### config.mk
export PLATFORM = asap7
export DESIGN_NAME = traffic_sensor_conditioner
export DESIGN_NICKNAME = d
export VERILOG_FILES = /design/src/rtl/traffic_pkg.sv /design/src/rtl/sensor_debounce.sv /design/src/rtl/traffic_sensor_conditioner.sv
export SDC_FILE = /design/constraint.sdc
export NUM_CORES = 1
export LEC_CHECK = 0
export BUFFER_PORTS_ARGS = -buffer_cell BUFx4_ASAP7_75t_R
export CAP_MARGIN = 30
export CORE_ASPECT_RATIO = 0.6
export CORE_MARGIN = 3
export CORE_UTILIZATION = 50
export CORNER = WC
export DETAILED_ROUTE_END_ITERATION = 10
export HOLD_SLACK_MARGIN = 12.0
export PLACE_DENSITY = 0.82
export SLEW_MARGIN = 10
export SYNTH_ARGS = -nofsm -noshare
export SYNTH_HDL_FRONTEND = slang
export SYNTH_SLANG_ARGS = --single-unit
export TNS_END_PERCENT = 1
### constraint.sdc
# times in ps, capacitances in fF
create_clock -name clk -period 470 [get_ports clk]
set_clock_uncertainty 5 [all_clocks]
set_input_delay 47 -clock clk [delete_from_list [all_inputs] [get_ports clk]]
set_output_delay 47 -clock clk [all_outputs]
set_load 2 [all_outputs]
### src/rtl/traffic_pkg.sv
// Shared types and default constants for the traffic-light sensor front end.
package traffic_pkg;

    typedef enum logic [1:0] {S_LO, CHK_HI, S_HI, CHK_LO} deb_state_t;

    localparam int TICK_DIV_DEF   = 100_000_000;
    localparam int DEB_CYCLES_DEF = 1_000_000;

endpackage

### src/rtl/sensor_debounce.sv
// One sensor channel: 2-FF synchronizer, debounce FSM, one-cycle rise pulse
// and the sticky request flag that the light controller samples on tick.
module sensor_debounce
    import traffic_pkg::*;
#(
    parameter int DEB_CYCLES = DEB_CYCLES_DEF
) (
    input  logic clk,
    input  logic reset,
    input  logic raw,
    input  logic tick,
    output logic clean,
    output logic rise,
    output logic req
);

    localparam int CW = $clog2(DEB_CYCLES + 1);
    // Entry into a CHK state is itself the first stable sample, so the count
    // runs 0..DEB_CYCLES; this yields a clean edge DEB_CYCLES+3 edges after
    // the raw level is first sampled.
    localparam logic [CW-1:0] CNT_LAST = CW'(DEB_CYCLES);

    logic          s1, s2;
    deb_state_t    state, state_nxt;
    logic [CW-1:0] cnt, cnt_nxt;
    logic          clean_nxt, rise_nxt;

    always_ff @(posedge clk) begin
        if (!reset) begin
            s1    <= 1'b0;
            s2    <= 1'b0;
            state <= S_LO;
            cnt   <= '0;
            clean <= 1'b0;
            rise  <= 1'b0;
            req   <= 1'b0;
        end else begin
            s1    <= raw;
            s2    <= s1;
            state <= state_nxt;
            cnt   <= cnt_nxt;
            clean <= clean_nxt;
            rise  <= rise_nxt;
            // A new arrival wins over a simultaneous tick.
            req   <= rise ? 1'b1 : (tick ? clean : req);
        end
    end

    always_comb begin
        state_nxt = state;
        case (state)
            S_LO:    if (s2) state_nxt = CHK_HI;
            CHK_HI:  if (!s2) state_nxt = S_LO;
                     else if (cnt == CNT_LAST) state_nxt = S_HI;
            S_HI:    if (!s2) state_nxt = CHK_LO;
            CHK_LO:  if (s2) state_nxt = S_HI;
                     else if (cnt == CNT_LAST) state_nxt = S_LO;
            default: state_nxt = S_LO;
        endcase
    end

    always_comb begin
        cnt_nxt   = '0;
        clean_nxt = clean;
        rise_nxt  = 1'b0;
        case (state)
            CHK_HI: begin
                if (s2 && cnt == CNT_LAST) begin
                    clean_nxt = 1'b1;
                    rise_nxt  = 1'b1;
                end else if (s2) begin
                    cnt_nxt = cnt + 1'b1;
                end
            end
            CHK_LO: begin
                if (!s2 && cnt == CNT_LAST) begin
                    clean_nxt = 1'b0;
                end else if (!s2) begin
                    cnt_nxt = cnt + 1'b1;
                end
            end
            default: cnt_nxt = '0;
        endcase
    end

endmodule

### src/rtl/traffic_sensor_conditioner.sv
// Sensor front end for the traffic-light controller: two conditioned channels
// plus the free-running step-enable tick.
module traffic_sensor_conditioner
    import traffic_pkg::*;
#(
    parameter int TICK_DIV   = TICK_DIV_DEF,
    parameter int DEB_CYCLES = DEB_CYCLES_DEF
) (
    input  logic clk,
    input  logic reset,
    input  logic a,
    input  logic b,
    output logic tick,
    output logic a_clean,
    output logic b_clean,
    output logic a_rise,
    output logic b_rise,
    output logic a_req,
    output logic b_req
);

    localparam int TW = $clog2(TICK_DIV);
    localparam logic [TW-1:0] TLAST = TW'(TICK_DIV - 1);

    logic [TW-1:0] tcnt;

    always_ff @(posedge clk) begin
        if (!reset) begin
            tcnt <= '0;
        end else if (tcnt == TLAST) begin
            tcnt <= '0;
        end else begin
            tcnt <= tcnt + 1'b1;
        end
    end

    assign tick = (tcnt == TLAST);

    sensor_debounce #(.DEB_CYCLES(DEB_CYCLES)) u_deb_a (
        .clk   (clk),
        .reset (reset),
        .raw   (a),
        .tick  (tick),
        .clean (a_clean),
        .rise  (a_rise),
        .req   (a_req)
    );

    sensor_debounce #(.DEB_CYCLES(DEB_CYCLES)) u_deb_b (
        .clk   (clk),
        .reset (reset),
        .raw   (b),
        .tick  (tick),
        .clean (b_clean),
        .rise  (b_rise),
        .req   (b_req)
    );

endmodule

==> qor.yml <==
cp_launch_type: "flop"
yosysSeqAreaShare: 0.454
hold_viol: 0
critPathMaxFanout: 2
final_nets: 439
portBuffers: 10
std_cell_rows: 28
comb_power_share: 0.031
io-pin-count: 11
grt_max_degree: 21
synthFlopType: "DFFHQNx1"
post_drt_via_cell_ratio: 6.91
num_vias: 3426
vdd_ir_drop_max_mv: 1.60
cp.arrival_ps: 436
critical_path.reg2reg.startpoint: "tcnt[0]$_SDFF_PP0_"
cts_htree_levels: 3
switching_power_w: 0.0000551
design.die.area_um2: 267
worst_r2r_endpoint: "u_deb_a.req$_SDFFE_PN0P_"
hold_path_class: "primary input to flop"
crit_end: "tick"
status: "complete, but fails checks"
final_max_slew_viol_count: 0
top_layer_used: "M5"
power.sequential.fraction: 0.584
sw_frac_of_total: 0.198
cp-startpoint: "tcnt[0]$_SDFF_PP0_"
leakage_nw: 790
drtAntennaViolNets: 0
drt_pre_antenna_iters: 4
dp_worst_setup_slack_ps: 11.0
synth_area_um2: 52.1
num_antenna_cells: 0
path_clk_slew_ps: 36
synth_cell_type_count: 25
synthesis.instances: 380
detail_route.wirelength.m2_um: 374
detailroute.wirelength.m4_um: 64
p_per_area_nw_per_um2: 4710
crit_path_time_final_ps: 488
synth-async-reset-ratio: 0
relSlewSlack: 0.369
clock-sinks: 81
clk_network_pwr_share: 0.386
gp_routability_congestion: 0.532
p_total_w: 0.000278
grt_first_pass_wirelength_um: 1400
fillerInstances: 463
period_share: 1.04
failed_checks: "negative setup slack"
worst_pin_slew_ps: 202
holdWs_ps: 35.5
post_drt_wl_per_cell_um: 1.71
ys.warnings.count: 1
count_of_routing_violations_after_the_opening_detailed_route_iteration: 88
wl_m3_um: 394
initial_core_util: 0.525
finalWorstSetupSlack_ps: -18.1
endpoint_kind: "output port"
clock_tree_from_tritoncts: "built"
synthToLayoutAreaGrowth_pct: 13.5
overflow: 0
track_usage: 0.0393
maxCapViolCount: 0
reg2reg_slack_ps: 5
drt_wl_total_um: 847
clock_latency_ps: 92
cts.path.max_buffers: 2
detailed_place_hpwl_um: 629
internal_power_w: 0.000223
grt_pass1_vias: 3129
detail_route.drc_violations: 0
rsz0062_at_grt: "yes"
clock_tree.root_cell: "BUFx4"
drive_above_1_share: 0.318
synth.ff_latch_count: 81
multi_input_comb_area_um2: 25.6
floorplan.die.width_um: 19.2
mean_area_per_synthesized_cell_um2: 0.137
setup_viol: 1
design.core.area_um2: 99.2
tritoncts.num_buffers: 9
die_y_um: 13.9
ff2ff_path_depth: 7
cp_data_required_time_ps: 418
setup.worst_path.class: "flop to output port"
timing.fmax_mhz: 2050
layout.area.seq_um2: 23.6
mappedNetlistNets: 384
-- layer usage --
metal | vias up | track usage
M1 | 1436 | -
M2 | 1845 | 0.0938
M3 | 125 | 0.0711
M4 | 20 | 0.0184
M5 | 0 | 0.00752
M6 | 0 | 0
M7 | - | 0
-- kinds of logic after synthesis --
logic type | count (synthesis) | synth area share
AND/OR/NAND/NOR | 201 | 0.364
flip-flops | 81 | 0.454
AO/OA/AOI/OAI | 32 | 0.0739
XOR/XNOR | 17 | 0.0524
buffers and inverters | 49 | 0.0560
-- power by group through the flow --
stage / Combinational [W] / Sequential [W] / Clock (W)
CTS: 0.00000824 / 0.000163 / 0.000109
detailed placement: 0.00000788 / 0.000169 / 0
global placement: 0.00000781 / 0.000169 / 0
floorplan: 0.00000551 / 0.000169 / 0
finish: 0.00000851 / 0.000163 / 0.000107
global route: 0.00000899 / 0.000162 / 0.000114
-- what timing repair did --
item / 4_1_cts / 5_1_grt
resized for setup: 7 / 4
hold buffers: 3 / 2
setup buffers: 7 / 0
endpoints found under the setup margin: 1 / 5
pin swaps: 3 / 2
hold endpoints to repair: 11 / 2
-- cell usage in the layout (no fill, tap or decap), drive strengths merged, types with 15 or more instances in the layout --
| cell type | netlist | final |
|---|---|---|
| AND2 | 19 | 19 |
| OR3 | 26 | 26 |
| INV | 30 | 30 |
| OAI21 | 18 | 18 |
| DFFHQN | 81 | 81 |
| AND3 | 55 | 55 |
| BUF | 19 | 79 |
| NAND2 | 33 | 33 |
| OR4 | 19 | 19 |
| XOR2 | 15 | 15 |
-- through the flow --
step,utilization,cell area (um2),setup TNS (ps),cells
after floorplan,-,52.1,-369,380
after global placement,0.566,56.1,0,468
after detailed placement,0.566,56.1,0,468
after CTS,0.593,58.9,-19.2,494
after global routing,0.596,59.1,-47.3,496
final,0.596,59.1,-18.1,496
-- cell usage after synthesis, types with 3 or more instances --
cell type	number	area share
AND2x2	18	0.030
AND3x1	55	0.092
AND4x1	12	0.024
AND5x1	4	0.0090
BUFx2	16	0.022
BUFx6f	3	0.0084
DFFHQNx1	81	0.45
INVx1	30	0.025
NAND2x1	33	0.055
NAND3x1	3	0.0092
NOR2x1	5	0.0084
NOR3x1	3	0.0092
OA211x2	7	0.016
OA21x2	3	0.0059
OAI21x1	18	0.040
OR2x2	12	0.020
OR3x1	26	0.044
OR4x1	19	0.037
OR5x1	10	0.022
XOR2x2	15	0.046
-- registers in the layout, summed over array words and instances (netlist names) --
register	flops
u_deb_b.rise	1
u_deb_b.req	1
u_deb_a.clean	1
u_deb_a.rise	1
tcnt	27
u_deb_b.state	2
u_deb_a.req	1
u_deb_b.cnt	20
u_deb_b.s1	1
u_deb_a.state	2
u_deb_b.clean	1
u_deb_a.s1	1
u_deb_a.s2	1
u_deb_b.s2	1
u_deb_a.cnt	20
-- how the worst min path moves through the flow --
| stage | from | endpoint | cells after the start |
|---|---|---|---|
| 2_1_floorplan | a | u_deb_a.s1$_SDFF_PN0_ | 1 |
| 3_3_place_gp | u_deb_a.s1$_SDFF_PN0_ | u_deb_a.s2$_SDFF_PN0_ | 1 |
| 3_5_place_dp | u_deb_a.s1$_SDFF_PN0_ | u_deb_a.s2$_SDFF_PN0_ | 1 |
| 4_1_cts | a | u_deb_a.s1$_SDFF_PN0_ | 3 |
| 5_1_grt | reset | u_deb_b.req$_SDFFE_PN0P_ | 3 |
| 6_report | reset | u_deb_b.req$_SDFFE_PN0P_ | 3 |
-- worst max-delay path, cell delays in order (launching register included) --
cell and delay, ps:
DFFHQNx1 86, OR5x1 82, OR4x1 63, BUFx3 34, INVx2 10, AND3x1 39
BUFx6f 28
-- cell type report --
| cell class | instances | area share |
|---|---|---|
| inverter | 30 | 0.0225 |
| tap | 56 | 0.0276 |
| multi-input combinational | 250 | 0.433 |
| clock buffer | 16 | 0.0323 |
| sequential | 81 | 0.400 |
| timing repair buffer | 63 | 0.0851 |
Power figures use the tool's default switching activity.
